### src/rtl/multicycle_ctrl_if.sv
// multicycle_ctrl_if: control/status bundle between the multi-cycle controller and the datapath
interface multicycle_ctrl_if #(parameter int ALU_OP_W = 5);
  logic [31:0]         mem_rdata_i;
  logic                mem_ready_i;
  logic                alu_flag_i;
  logic [31:0]         instr_o;
  logic [ALU_OP_W-1:0] alu_op_o;
  logic [1:0]          src_a_sel_o;
  logic [2:0]          src_b_sel_o;
  logic                mem_req_o;
  logic                mem_we_o;
  logic                mem_addr_sel_o;
  logic                rf_we_o;
  logic [1:0]          wb_sel_o;
  logic                pc_we_o;
  logic [1:0]          pc_sel_o;
  logic                illegal_o;
  modport master (
    input  mem_rdata_i, mem_ready_i, alu_flag_i,
    output instr_o, alu_op_o, src_a_sel_o, src_b_sel_o, mem_req_o, mem_we_o,
           mem_addr_sel_o, rf_we_o, wb_sel_o, pc_we_o, pc_sel_o, illegal_o
  );
  modport slave (
    output mem_rdata_i, mem_ready_i, alu_flag_i,
    input  instr_o, alu_op_o, src_a_sel_o, src_b_sel_o, mem_req_o, mem_we_o,
           mem_addr_sel_o, rf_we_o, wb_sel_o, pc_we_o, pc_sel_o, illegal_o
  );
endinterface

### src/rtl/multicycle_ctrl.sv
// multicycle_ctrl: RISC-V multi-cycle control unit holding IR and sequencing FETCH/DECODE/EXEC/MEM/WB
module multicycle_ctrl #(
  parameter int          ALU_OP_W = 5,
  parameter logic [31:0] RESET_IR = 32'h00000013
) (
  input  logic               clk_i,
  input  logic               arstn_i,
  multicycle_ctrl_if.master  bus
);
  localparam logic [6:0] OPC_OP     = 7'b0110011;
  localparam logic [6:0] OPC_IMM    = 7'b0010011;
  localparam logic [6:0] OPC_LOAD   = 7'b0000011;
  localparam logic [6:0] OPC_STORE  = 7'b0100011;
  localparam logic [6:0] OPC_BRANCH = 7'b1100011;
  localparam logic [6:0] OPC_LUI    = 7'b0110111;
  localparam logic [6:0] OPC_AUIPC  = 7'b0010111;
  localparam logic [6:0] OPC_JAL    = 7'b1101111;
  localparam logic [6:0] OPC_JALR   = 7'b1100111;
  localparam logic [6:0] OPC_MISC   = 7'b0001111;

  typedef enum logic [2:0] {S_FETCH, S_DECODE, S_EXEC, S_MEM, S_WB, S_TRAP} state_t;

  state_t      r_state, w_next;
  logic [31:0] r_ir;
  logic [6:0]  w_opc, w_f7;
  logic [2:0]  w_f3;
  logic        w_illegal, w_alu_en;
  logic        w_is_load, w_is_store, w_is_branch, w_is_misc, w_is_jal, w_is_jalr;
  logic [4:0]  w_alu_op;
  logic [1:0]  w_a_sel;
  logic [2:0]  w_b_sel;

  assign w_opc       = r_ir[6:0];
  assign w_f3        = r_ir[14:12];
  assign w_f7        = r_ir[31:25];
  assign w_is_load   = w_opc == OPC_LOAD;
  assign w_is_store  = w_opc == OPC_STORE;
  assign w_is_branch = w_opc == OPC_BRANCH;
  assign w_is_misc   = w_opc == OPC_MISC;
  assign w_is_jal    = w_opc == OPC_JAL;
  assign w_is_jalr   = w_opc == OPC_JALR;

  always_comb begin
    w_illegal = 1'b1;
    case (w_opc)
      OPC_OP:     w_illegal = !(w_f7 == 7'h00 || (w_f7 == 7'h20 && (w_f3 == 3'b000 || w_f3 == 3'b101)));
      OPC_IMM:    w_illegal = (w_f3 == 3'b001 && w_f7 != 7'h00) ||
                              (w_f3 == 3'b101 && w_f7 != 7'h00 && w_f7 != 7'h20);
      OPC_BRANCH: w_illegal = w_f3[2:1] == 2'b01;
      OPC_JALR:   w_illegal = w_f3 != 3'b000;
      OPC_LOAD, OPC_STORE, OPC_LUI, OPC_AUIPC, OPC_JAL, OPC_MISC: w_illegal = 1'b0;
      default:    w_illegal = 1'b1;
    endcase
  end

  // funct7[5] selects SUB/SRA; OP-IMM has no SUBI so only the shift honours it
  always_comb begin
    w_alu_op = 5'b00000;
    w_a_sel  = 2'd0;
    w_b_sel  = 3'd0;
    case (w_opc)
      OPC_OP:     w_alu_op = {1'b0, w_f7[5] & (w_f3 == 3'b000 || w_f3 == 3'b101), w_f3};
      OPC_IMM:    begin w_alu_op = {1'b0, w_f7[5] & (w_f3 == 3'b101), w_f3}; w_b_sel = 3'd1; end
      OPC_LOAD:   w_b_sel = 3'd1;
      OPC_STORE:  w_b_sel = 3'd2;
      OPC_BRANCH: w_alu_op = {2'b11, w_f3};
      OPC_LUI:    begin w_a_sel = 2'd2; w_b_sel = 3'd3; end
      OPC_AUIPC:  begin w_a_sel = 2'd1; w_b_sel = 3'd3; end
      OPC_JALR:   w_b_sel = 3'd1;
      default:    w_alu_op = 5'b00000;
    endcase
  end

  always_comb begin
    w_next = r_state;
    case (r_state)
      S_FETCH:  w_next = bus.mem_ready_i ? S_DECODE : S_FETCH;
      S_DECODE: w_next = w_illegal ? S_TRAP : S_EXEC;
      S_EXEC:   w_next = (w_is_branch || w_is_misc) ? S_FETCH : (w_is_load || w_is_store) ? S_MEM : S_WB;
      S_MEM:    w_next = !bus.mem_ready_i ? S_MEM : w_is_store ? S_FETCH : S_WB;
      S_WB:     w_next = S_FETCH;
      default:  w_next = S_TRAP;
    endcase
  end

  always_ff @(posedge clk_i or negedge arstn_i) begin
    if (!arstn_i) begin
      r_state <= S_FETCH;
      r_ir    <= RESET_IR;
    end else begin
      r_state <= w_next;
      if (r_state == S_FETCH && bus.mem_ready_i) r_ir <= bus.mem_rdata_i;
    end
  end

  // ALU controls stay valid from EXEC through MEM/WB so the datapath result is held
  assign w_alu_en           = r_state inside {S_EXEC, S_MEM, S_WB};
  assign bus.instr_o        = r_ir;
  assign bus.alu_op_o       = w_alu_en ? ALU_OP_W'(w_alu_op) : '0;
  assign bus.src_a_sel_o    = w_alu_en ? w_a_sel : 2'd0;
  assign bus.src_b_sel_o    = w_alu_en ? w_b_sel : 3'd0;
  assign bus.mem_req_o      = arstn_i && (r_state == S_FETCH || r_state == S_MEM);
  assign bus.mem_we_o       = r_state == S_MEM && w_is_store;
  assign bus.mem_addr_sel_o = r_state == S_MEM;
  assign bus.rf_we_o        = r_state == S_WB;
  assign bus.wb_sel_o       = r_state != S_WB ? 2'd0 : w_is_load ? 2'd1 : (w_is_jal || w_is_jalr) ? 2'd2 : 2'd0;
  assign bus.pc_we_o        = r_state == S_WB || (r_state == S_EXEC && (w_is_branch || w_is_misc)) ||
                              (r_state == S_MEM && w_is_store && bus.mem_ready_i);
  assign bus.pc_sel_o       = r_state == S_WB ? (w_is_jal ? 2'd2 : w_is_jalr ? 2'd3 : 2'd0) :
                              (r_state == S_EXEC && w_is_branch) ? {1'b0, bus.alu_flag_i} : 2'd0;
  assign bus.illegal_o      = r_state == S_TRAP;
endmodule

### src/flat_wrapper.sv
// flat-port wrapper written by rule: the top's interface ports become plain ports
module multicycle_ctrl_flat 
#(
  parameter int          ALU_OP_W = 5,
  parameter logic [31:0] RESET_IR = 32'h00000013
)
  (clk_i, arstn_i, bus_mem_rdata_i, bus_mem_ready_i, bus_alu_flag_i, bus_instr_o, bus_alu_op_o, bus_src_a_sel_o, bus_src_b_sel_o, bus_mem_req_o, bus_mem_we_o, bus_mem_addr_sel_o, bus_rf_we_o, bus_wb_sel_o, bus_pc_we_o, bus_pc_sel_o, bus_illegal_o);
  multicycle_ctrl_if #(.ALU_OP_W(ALU_OP_W)) bus_i ();
  input  logic clk_i;
  input  logic arstn_i;
  input wire logic [$bits(bus_i.mem_rdata_i)-1:0] bus_mem_rdata_i;
  input wire logic [$bits(bus_i.mem_ready_i)-1:0] bus_mem_ready_i;
  input wire logic [$bits(bus_i.alu_flag_i)-1:0] bus_alu_flag_i;
  output wire logic [$bits(bus_i.instr_o)-1:0] bus_instr_o;
  output wire logic [$bits(bus_i.alu_op_o)-1:0] bus_alu_op_o;
  output wire logic [$bits(bus_i.src_a_sel_o)-1:0] bus_src_a_sel_o;
  output wire logic [$bits(bus_i.src_b_sel_o)-1:0] bus_src_b_sel_o;
  output wire logic [$bits(bus_i.mem_req_o)-1:0] bus_mem_req_o;
  output wire logic [$bits(bus_i.mem_we_o)-1:0] bus_mem_we_o;
  output wire logic [$bits(bus_i.mem_addr_sel_o)-1:0] bus_mem_addr_sel_o;
  output wire logic [$bits(bus_i.rf_we_o)-1:0] bus_rf_we_o;
  output wire logic [$bits(bus_i.wb_sel_o)-1:0] bus_wb_sel_o;
  output wire logic [$bits(bus_i.pc_we_o)-1:0] bus_pc_we_o;
  output wire logic [$bits(bus_i.pc_sel_o)-1:0] bus_pc_sel_o;
  output wire logic [$bits(bus_i.illegal_o)-1:0] bus_illegal_o;
  assign bus_i.mem_rdata_i = bus_mem_rdata_i;
  assign bus_i.mem_ready_i = bus_mem_ready_i;
  assign bus_i.alu_flag_i = bus_alu_flag_i;
  assign bus_instr_o = bus_i.instr_o;
  assign bus_alu_op_o = bus_i.alu_op_o;
  assign bus_src_a_sel_o = bus_i.src_a_sel_o;
  assign bus_src_b_sel_o = bus_i.src_b_sel_o;
  assign bus_mem_req_o = bus_i.mem_req_o;
  assign bus_mem_we_o = bus_i.mem_we_o;
  assign bus_mem_addr_sel_o = bus_i.mem_addr_sel_o;
  assign bus_rf_we_o = bus_i.rf_we_o;
  assign bus_wb_sel_o = bus_i.wb_sel_o;
  assign bus_pc_we_o = bus_i.pc_we_o;
  assign bus_pc_sel_o = bus_i.pc_sel_o;
  assign bus_illegal_o = bus_i.illegal_o;
  multicycle_ctrl #(.ALU_OP_W(ALU_OP_W), .RESET_IR(RESET_IR)) u_core (.clk_i(clk_i), .arstn_i(arstn_i), .bus(bus_i));
endmodule
### config.mk
export PLATFORM = asap7
export DESIGN_NAME = multicycle_ctrl_flat
export DESIGN_NICKNAME = d
export VERILOG_FILES = /design/src/rtl/multicycle_ctrl_if.sv /design/src/rtl/multicycle_ctrl.sv /design/src/flat_wrapper.sv
export SDC_FILE = /design/constraint.sdc
export NUM_CORES = 1
export LEC_CHECK = 0
export ABC_AREA = 0
export BUFFER_PORTS_ARGS = -buffer_cell BUFx2_ASAP7_75t_R
export CORE_MARGIN = 0.5
export CORE_UTILIZATION = 28
export CORNER = BC
export CTS_BUF_LIST = BUFx2_ASAP7_75t_R
export DETAILED_ROUTE_END_ITERATION = 7
export RECOVER_POWER = 50
export SKIP_LAST_GASP = 1
export SLEW_MARGIN = 10
export SYNTH_ARGS = -nofsm -noshare
export SYNTH_HDL_FRONTEND = slang
export SYNTH_SLANG_ARGS = --single-unit
### constraint.sdc
# times in ps, capacitances in fF
create_clock -name clk_i -period 330 [get_ports clk_i]
set_input_delay 66 -clock clk_i [delete_from_list [all_inputs] [get_ports clk_i]]
set_output_delay 66 -clock clk_i [all_outputs]
set_load 3 [all_outputs]
# Yosys cells after proc, flatten, opt, wreduce, memory -nomap -nowiden
# Cells that the tools add are included.
[classes]
n_eq_ne = 21
muxes = 21
bitwise = 2
reduce_logical = 29
[op_table]
columns = ["operator", "count"]
rows = [
  ["$eq 7x6->1 const B", 4],
  ["$eq 7x7->1 const B", 3],
  ["$mux 2", 8],
  ["$mux 3", 5],
  ["$pmux 3 s5", 1],
  ["$pmux 5 s3", 1],
  ["$eq 7x5->1 const B", 2],
  ["$logic_and 1x1->1", 10],
  ["$eq 3x3->1 const B", 3],
  ["$logic_or 1x1->1", 9],
  ["$eq 7x2->1 const B", 1],
  ["$eq 7x4->1 const B", 1],
  ["$logic_not 7->1", 1],
  ["$ne 7x6->1 const B", 1],
  ["$reduce_bool 7->1", 1],
  ["$eq 3x1->1 const B", 2],
  ["$eq 3x2->1 const B", 2],
  ["$logic_not 3->1", 2],
  ["$pmux 2 s3", 1],
  ["$reduce_bool 3->1", 2],
  ["$reduce_or 6->1", 1],
  ["$mux 5", 1],
  ["$pmux 1 s5", 1],
  ["$pmux 2 s2", 1],
  ["7 further kinds", 9],
]
[word_totals]
register_bits = 35
input_bits = 36
output_inout_bits = 52
word_cells = 75

# Depth between registers and ports, before layout
# Gate-level depths: netlist of the first run.
[logic_depth]
depth_word = 8
ltp_mapped = 7
depth_no_buf = 6

# Worst setup path after synthesis of the first run
# Ideal clock, no wire load.
[synth_path]
path_type = "reg2out"
start = "register u_core.r_ir[2] (netlist: u_core.bus.instr_o[2])"
end = "output bus_pc_we_o"
arrival_time_ps = 178.5
required_time_ps = 264.0
path_slack_ps = 85.5
stages_incl_launch_ff = 7
n_path_buf = 0
path_cell_list = "DFFASRHQNx1 -> INVx4 -> OR4x1 -> OR3x1 -> NOR2x1 -> AND2x2 -> AO21x1"
[synth_via]
word_cells_on_any_way = 9
classes_between = "eq/ne (3); reduce/logical (6)"
[synth_lines]
columns = ["item", "line_no", "text"]
rows = [
  ["from (decl)", "multicycle_ctrl.sv:24", "logic [31:0] r_ir;"],
  ["from (signal assigned)", "multicycle_ctrl.sv:92", "if (r_state == S_FETCH && bus.mem_ready_i) r_ir <= bus.mem_rdata_i;"],
  ["$eq 7x6->1", "multicycle_ctrl.sv:37", "assign w_is_store = w_opc == OPC_STORE;"],
  ["$logic_and 1x1->1", "-", ""],
  ["via bus_mem_we_o", "flat_wrapper.sv:19", "output wire logic [$bits(bus_i.mem_we_o)-1:0] bus_mem_we_o;"],
  ["$logic_and 1x1->1", "multicycle_ctrl.sv:108", "(r_state == S_MEM && w_is_store && bus.mem_ready_i);"],
  ["$logic_or 1x1->1", "multicycle_ctrl.sv:107", "assign bus.pc_we_o = r_state == S_WB || (r_state == S_EXEC && (w_is_branch || w_is_misc)) ||"],
  ["to (decl)", "flat_wrapper.sv:23", "output wire logic [$bits(bus_i.pc_we_o)-1:0] bus_pc_we_o;"],
]
# The timed path passes the listed nets, and every way through them passes these cells.

# Worst setup path after layout of the first run
[layout_path]
start = "register u_core.r_ir[2] (netlist: u_core.bus.instr_o[2])"
end = "output bus_pc_we_o"
[layout_via]
elab_chain_len = 5
word_cells_on_any_way = 9
classes_between = "eq/ne (3); reduce/logical (6)"
[layout_lines]
columns = ["item", "line_no"]
rows = [
  ["$eq 7x7->1 or $eq 7x4->1 (tied branches)", "multicycle_ctrl.sv:38, multicycle_ctrl.sv:39"],
  ["$logic_or 1x1->1", "multicycle_ctrl.sv:107"],
  ["$logic_and 1x1->1", "multicycle_ctrl.sv:107"],
  ["$logic_or 1x1->1", "multicycle_ctrl.sv:107"],
  ["$logic_or 1x1->1 (*)", "multicycle_ctrl.sv:107"],
]
# Every way passes the cells marked *; elsewhere a longest branch is shown, timed or not.

==> metrics.md, run 1 <==
| Metric | Value |
|---|---|
| Outcome | `finished clean` |
| Final ANT Viol Nets | `0` |
| PostCTS Resize Cnt | `0` |
| Area leader, netlist | `DFFASRHQNx1` |
| Root Buffer | `BUFx2` |
| Post-Place Worst Slack | `76.3 ps` |
| Total track usage | `0.0652` |
| Routed wire length on M3 | `313 µm` |
| Layout area overhead | `33.1%` |
| GRT overflow | `0` |
| R2r startpoint | `u_core.bus.instr_o[5]` |
| Fin Setup TNS | `0 ps` |
| Relative slew slack | `0.630` |
| CTS tree | `done` |
| Initial core utilization | `0.289` |
| Drt wl/cell | `about 1.6 µm` |
| Vias | `2,366` |
| Pins Over Slew Limit | `0` |
| Post-synthesis sequential area ratio | `0.453` |
| Syn Area/Cell | `0.129 µm²` |
| DRT M2 WL | `265 µm` |
| Clock buffer count from CTS | `5` |
| DR pass1 iterations | `3` |
| R2r endpoint | `u_core.r_state[2]` |
| Vias in the first global route | `2,354` |
| Placer Congestion | `between 0.5 and 0.6` |
| # setup viols final | `0` |
| Clock Skews | `approximately 3.2 ps` |
| Post-layout nets | `380` |
| Final wirelength | `659 µm` |
| Cells on worst reg2reg path | `6` |
| Yosys top cell area share | `0.453` |
| Largest net degree at the start of global routing | `36` |
| Mapped Area | `29.3 µm²` |
| # diodes | `0` |
| Final period util | `0.907` |
| Die X | `11.2 µm` |
| Fmax | `3340 MHz` |
| Max clock buf depth | `2` |
| Post-Synthesis Cells | `227` |
| Syn. warnings | `1` |
| Peak VDD IR | `0.00414 V` |
| Clock transition at the registers of the reported paths | `around 25 ps` |
| RSZ-0062 raised after global routing | `no` |
| DR WL M4 | `61 µm` |
| IO buf count | `86` |
| Die Height | `11.2 µm` |
| Tmin final | `299 ps` |
| Hold Path Sink | `u_core.bus.instr_o[7]` |
| Final-report hold violation count | `0` |
| Starting DRT DRC Count | `42` |
| Crit Path Category | `reg -> out` |
| Max-cap check violation count | `0` |
| Netlist cell types | `30` |
| Cell Pwr Density | `22,700 nW/µm²` |
| R2R setup slack | `113 ps` |
| Worst Path Required | `264 ps` |
| Worst-margin pin slew | `~120 ps` |
| CTS H-tree depth | `2` |
| I/O pins | `88` |
| Flops & latches, synth | `35` |
| Worst hold slack | `39.6 ps` |
| Post-Layout Cell Count | `about 420` |
| Leading post-synthesis cells by cell area | `DFFASRHQNx1, AND2x2, AO21x1` |
| Startpoint types | `register` |
| CP arrival | `approximately 230 ps` |
| Dpl cells | `411` |
| Buffer count from post-CTS setup fixing | `0` |
| Fin worst setup slack | `30.7 ps` |
| DR DRC count | `0` |
| DP Wirelength | `506 µm` |
| CP max FO | `6` |
| Share of layout cells above drive strength 1 | `0.461` |
| Hold buffer count at CTS | `0` |
| CP endpoint kind | `primary output` |
| Worst hold path type | `in -> reg` |
| Min-Delay Path Depth | `2` |
| Total Power | `0.884 mW` |
| CTS Sinks | `35` |
| Min-Delay Startpoint | `bus_mem_rdata_i[7]` |
| Clock Latency Late Sink | `38 ps` |
| # rows | `37` |
| Leak | `approximately 19 nW` |
| Die area | `126 µm²` |
| First-pass GRT wire length | `1060 µm` |
| Core Area | `slightly above 100 µm²` |
| Vias per inst | `approximately 5.6` |
## final cells by class
| type | instances | area [µm²] |
|---|---|---|
| clock buffer | 6 | 0.437 |
| clock inverter | 2 | 0.146 |
| fill | 545 | 62.4 |
| inverter | 37 | 1.78 |
| multi-input combinational | 140 | 13.2 |
| sequential | 35 | 13.3 |
| tap | 74 | 2.16 |
| tie | 36 | 1.57 |
| timing repair buffer | 89 | 6.52 |
## state kept, by name (all words and copies together) (netlist names)
signal,cells
u_core.r_state,3
u_core.bus.instr_o,32
## cell usage in the layout (no fill, tap or decap), drive strengths merged
master | Yosys | layout
AND2 | 41 | 41
AND3 | 12 | 12
AND4 | 7 | 7
AND5 | 1 | 1
AO21 | 37 | 37
AO22 | 1 | 1
AO221 | 3 | 3
AO32 | 3 | 3
AOI21 | 2 | 2
BUF | 13 | 95
DFFASRHQN | 35 | 35
INV | 37 | 39
NAND2 | 6 | 6
NOR2 | 4 | 4
OA21 | 6 | 6
OA211 | 2 | 2
OAI21 | 1 | 1
OAI22 | 2 | 2
OR2 | 6 | 6
OR3 | 3 | 3
OR4 | 1 | 1
OR5 | 1 | 1
TIEHI | 1 | 35
TIELO | 1 | 1
XNOR2 | 1 | 1
## cell families (layout without fill, tap and decap cells)
logic type | after synthesis | in the layout | share of synthesized area
flip-flops | 35 | 35 | 0.453
other | 2 | 36 | 0.00298
XOR/XNOR | 1 | 1 | 0.00547
AND/OR/NAND/NOR | 82 | 82 | 0.251
buffers and inverters | 50 | 134 | 0.0960
AO/OA/AOI/OAI | 57 | 57 | 0.192
## synthesized netlist by cell type (all sizes together)
cell and n:
AND2 41, AND3 12, AND4 7, AND5 1, AO21 37, AO22 1
AO221 3, AO32 3, AOI21 2, BUF 13, DFFASRHQN 35, INV 37
NAND2 6, NOR2 4, OA21 6, OA211 2, OAI21 1, OAI22 2
OR2 6, OR3 3, OR4 1, OR5 1, TIEHI 1, TIELO 1
XNOR2 1
## worst max path at each step
| stage | startpoint | endpoint | slack [ps] | cells past startpoint |
|---|---|---|---|---|
| final | u_core.bus.instr_o[2] | bus_pc_we_o | 31 | 7 |
| after floorplan | u_core.bus.instr_o[2] | bus_pc_we_o | 85 | 6 |
| after detailed placement | u_core.bus.instr_o[2] | bus_pc_we_o | 76 | 7 |
| after global routing | u_core.bus.instr_o[2] | bus_pc_we_o | 23 | 7 |
| after global placement | u_core.bus.instr_o[2] | bus_pc_we_o | 79 | 7 |
| after CTS | u_core.bus.instr_o[2] | bus_pc_we_o | 30 | 7 |
## stage by stage
| step | cell area [µm²] | utilization |
|---|---|---|
| 3_5_place_dp | 38.5 | 0.379 |
| 3_3_place_gp | 38.5 | 0.379 |
| 6_report | 39.0 | 0.385 |
| 5_1_grt | 39.0 | 0.385 |
| 4_1_cts | 39.0 | 0.385 |
| 2_1_floorplan | 30.8 | - |
## power by group
part | internal [mW] | switching, mW | leakage [nW] | total (mW)
logic | 0.216 | 0.256 | 15.0 | 0.473
registers | 0.259 | 0.0688 | 3.99 | 0.328
clock network | 0.0276 | 0.0557 | 0.359 | 0.0834
total | 0.503 | 0.381 | 19.4 | 0.884
## layer usage
metal  global-route usage  up-vias  share of wire
M7                      0        -              0
M6                      0        0              0
M5                 0.0157        0          0.029
M4                 0.0256       42          0.093
M3                  0.131      139           0.47
M2                  0.146     1248           0.40
M1                      -      937              -
## critical path, cell delays in order (launching register included)
cell         delay (ps)
DFFASRHQNx1          62
INVx4                12
OR4x1                33
OR3x1                28
NOR2x1               11
AND2x2               18
AO21x1               13
BUFx2                16
(Power assumes the default switching activity.)
==> run 2: changes to the inputs <==
--- a/config.mk
+++ b/config.mk
@@ -8,4 +8,5 @@
 export ABC_AREA = 0
 export BUFFER_PORTS_ARGS = -buffer_cell BUFx2_ASAP7_75t_R
+export CORE_ASPECT_RATIO = 0.8
 export CORE_MARGIN = 0.5
 export CORE_UTILIZATION = 28
==> constraint.sdc (replaced) <==
# times in ps, capacitances in fF
create_clock -name clk_i -period 380 [get_ports clk_i]
set_input_delay 76 -clock clk_i [delete_from_list [all_inputs] [get_ports clk_i]]
set_output_delay 76 -clock clk_i [all_outputs]
set_load 5 [all_outputs]
==> metrics.md, run 2 (same netlist as run 1, synthesis figures left out) <==
| Metric | Value |
|---|---|
| Outcome | `finished clean (unchanged)` |
| Clock Skews | `3.52 ps (was 3.24 ps)` |
| Post-Layout Cell Count | `410 (was 419)` |
| Vias in the first global route | `2,365 (was 2,354)` |
| Cell Pwr Density | `21,300 nW/µm² (was 22,700 nW/µm²)` |
| # diodes | `0 (unchanged)` |
| Most frequent cells in the layout | `BUFx2, AND2x2, AO21x1 (unchanged)` |
| Fin Setup TNS | `0 ps (unchanged)` |
| Clock transition at the registers of the reported paths | `27 ps (was 25 ps)` |
| Largest net degree at the start of global routing | `36 (unchanged)` |
| Switch share | `0.469 (was 0.431)` |
| GRT overflow | `0 (unchanged)` |
| CTS tree | `done (unchanged)` |
| IO buf count | `86 (unchanged)` |
| Root Buffer | `BUFx2 (unchanged)` |
| Vias | `2,449 (was 2,366)` |
| Total track usage | `0.0678 (was 0.0652)` |
| Final wirelength | `680 µm (was 659 µm)` |
| Fmax | `approximately 3200 MHz` |
| Worst Path Required | `304 ps (was 264 ps)` |
| Max-cap check violation count | `0 (unchanged)` |
| PostCTS Resize Cnt | `0 (unchanged)` |
| Crit Path Category | `reg -> out (unchanged)` |
| Filler instances | `538 (was 545)` |
| Total Power | `0.823 mW (was 0.884 mW)` |
| Worst hold path type | `reg -> reg (was in -> reg)` |
| # rows | `33 (was 37)` |
| Die X | `12.4 µm (was 11.2 µm)` |
| Cell internal pwr | `0.437 mW (was 0.503 mW)` |
| Die Height | `10.2 µm (was 11.2 µm)` |
| DR DRC count | `0 (unchanged)` |
| Starting DRT DRC Count | `54 (was 42)` |
| DR pass1 iterations | `2 (was 3)` |
| CTS Sinks | `35 (unchanged)` |
| Final ANT Viol Nets | `0 (unchanged)` |
| Largest register FFs | `32 (unchanged)` |
| Most common cell after layout, fill and taps aside | `BUFx2 (unchanged)` |
| Final period util | `0.827` |
| Startpoint types | `register (unchanged)` |
| Pins Over Slew Limit | `0 (unchanged)` |
| Die area | `126 µm² (about the same)` |
| Clock buffer count from CTS | `5 (unchanged)` |
| Clock Power Share | `0.090 (was 0.094)` |
| Initial core utilization | `0.289 (about the same)` |
| Peak VDD IR | `0.00301 V (was 0.00414 V)` |
| Relative slew slack | `0.506 (was 0.630)` |
| Design area | `38.7 µm² (was 39.0 µm²)` |
| Leak | `19.3 nW (was 19.4 nW)` |
| CP arrival | `238 ps (was 233 ps)` |
| First-pass GRT wire length | `1070 µm (was 1060 µm)` |
| Core Area | `102 µm² (was 101 µm²)` |
| P_sw | `0.386 mW (was 0.381 mW)` |
| Drt wl/cell | `1.66 µm (was 1.57 µm)` |
| I/O pins | `88 (unchanged)` |
| Tmin final | `314 ps` |
| Post-layout nets | `379 (was 380)` |
| Max clock buf depth | `2 (unchanged)` |
| RSZ-0062 raised after global routing | `no (unchanged)` |
| CP max FO | `6 (unchanged)` |
| Seq. cell area | `13.3 µm² (unchanged)` |
| CP endpoint kind | `primary output (unchanged)` |
| CTS H-tree depth | `2 (unchanged)` |
| Worst-margin pin slew | `158 ps (was 118 ps)` |
| Share of layout cells above drive strength 1 | `0.459 (was 0.461)` |
| Placer Congestion | `0.539 (was 0.555)` |
| Final-report hold violation count | `0 (unchanged)` |
| Buffer count from post-CTS setup fixing | `0 (unchanged)` |
| # setup viols final | `0 (unchanged)` |
| Layout area overhead | `32.1% (was 33.1%)` |
| Clock Latency Late Sink | `39 ps (was 38 ps)` |
| Seq pwr share | `0.345 (was 0.371)` |
| Logic gate share of total power | `0.565 (was 0.535)` |
| DP Wirelength | `521 µm (was 506 µm)` |
| Hold buffer count at CTS | `0 (unchanged)` |
| Area of the multi-input gates | `13.2 µm² (unchanged)` |
| Vias per inst | `5.97 (was 5.65)` |
| Post-DP Area | `38.1 µm² (was 38.5 µm²)` |
| Dpl cells | `402 (was 411)` |
run 2: cell count changes in the layout (fill, tap and decap cells not counted), sizes merged:
| cell | previous run | this run |
|---|---|---|
| BUF | 95 | 93 |
| INV | 39 | 40 |
run 2: final timing paths:
check | startpoint | endpoint | slack, ps | depth (start not counted)
max in group asynchronous | arstn_i | u_core.bus.instr_o[1] | 261 | 2
hold reg to reg | u_core.bus.instr_o[19] | u_core.bus.instr_o[19] | 48 | 2
setup reg to reg | u_core.r_state[2] | u_core.r_state[0] | 158 | 6
setup / recovery | u_core.bus.instr_o[2] | bus_pc_we_o | 66 | 7
min in group asynchronous | arstn_i | u_core.bus.instr_o[5] | 70 | 2
hold / removal | u_core.bus.instr_o[19] | u_core.bus.instr_o[19] | 48 | 2
run 2: final cells by class:
| cell class | count | area share |
|---|---|---|
| clock buffers | 5 | 0.00941 |
| clock inverters | 3 | 0.00602 |
| inverters | 37 | 0.0459 |
| multi-input cells | 140 | 0.340 |
| flip-flops and latches | 35 | 0.343 |
| well taps | 66 | 0.0497 |
| tie cells | 36 | 0.0407 |
| repair buffers | 88 | 0.166 |
run 2: per-layer routing:
layer | vias to the layer above | routed length, µm | track usage
M7 | - | 0 | 0
M6 | 0 | 0 | 0
M5 | 0 | 30 | 0.0190
M4 | 51 | 72 | 0.0290
M3 | 179 | 290 | 0.124
M2 | 1284 | 287 | 0.162
M1 | 935 | - | -
run 2: worst max-delay path: stages (launching register included):
cell and delay [ps]:
DFFASRHQNx1 62, INVx4 11, OR4x1 34, OR3x1 29
NOR2x1 11, AND2x2 18, AO21x1 13, BUFx2 19
run 2: power groups by stage:
stage / logic [mW] / registers, mW / clock network (mW)
finish: 0.465 / 0.284 / 0.0737
CTS: 0.468 / 0.284 / 0.0763
global placement: 0.466 / 0.288 / 0
global route: 0.485 / 0.288 / 0.0791
detailed placement: 0.467 / 0.289 / 0
floorplan: 0.380 / 0.267 / 0
run 2: through the flow:
step           worst slack [ps]  utilization  hold slack, ps
2_1_floorplan               113            -            50.2
3_3_place_gp                115        0.376            47.7
3_5_place_dp                113        0.376            47.8
4_1_cts                    65.7        0.382            47.9
5_1_grt                    59.2        0.381            46.2
6_report                   65.7        0.381            48.1
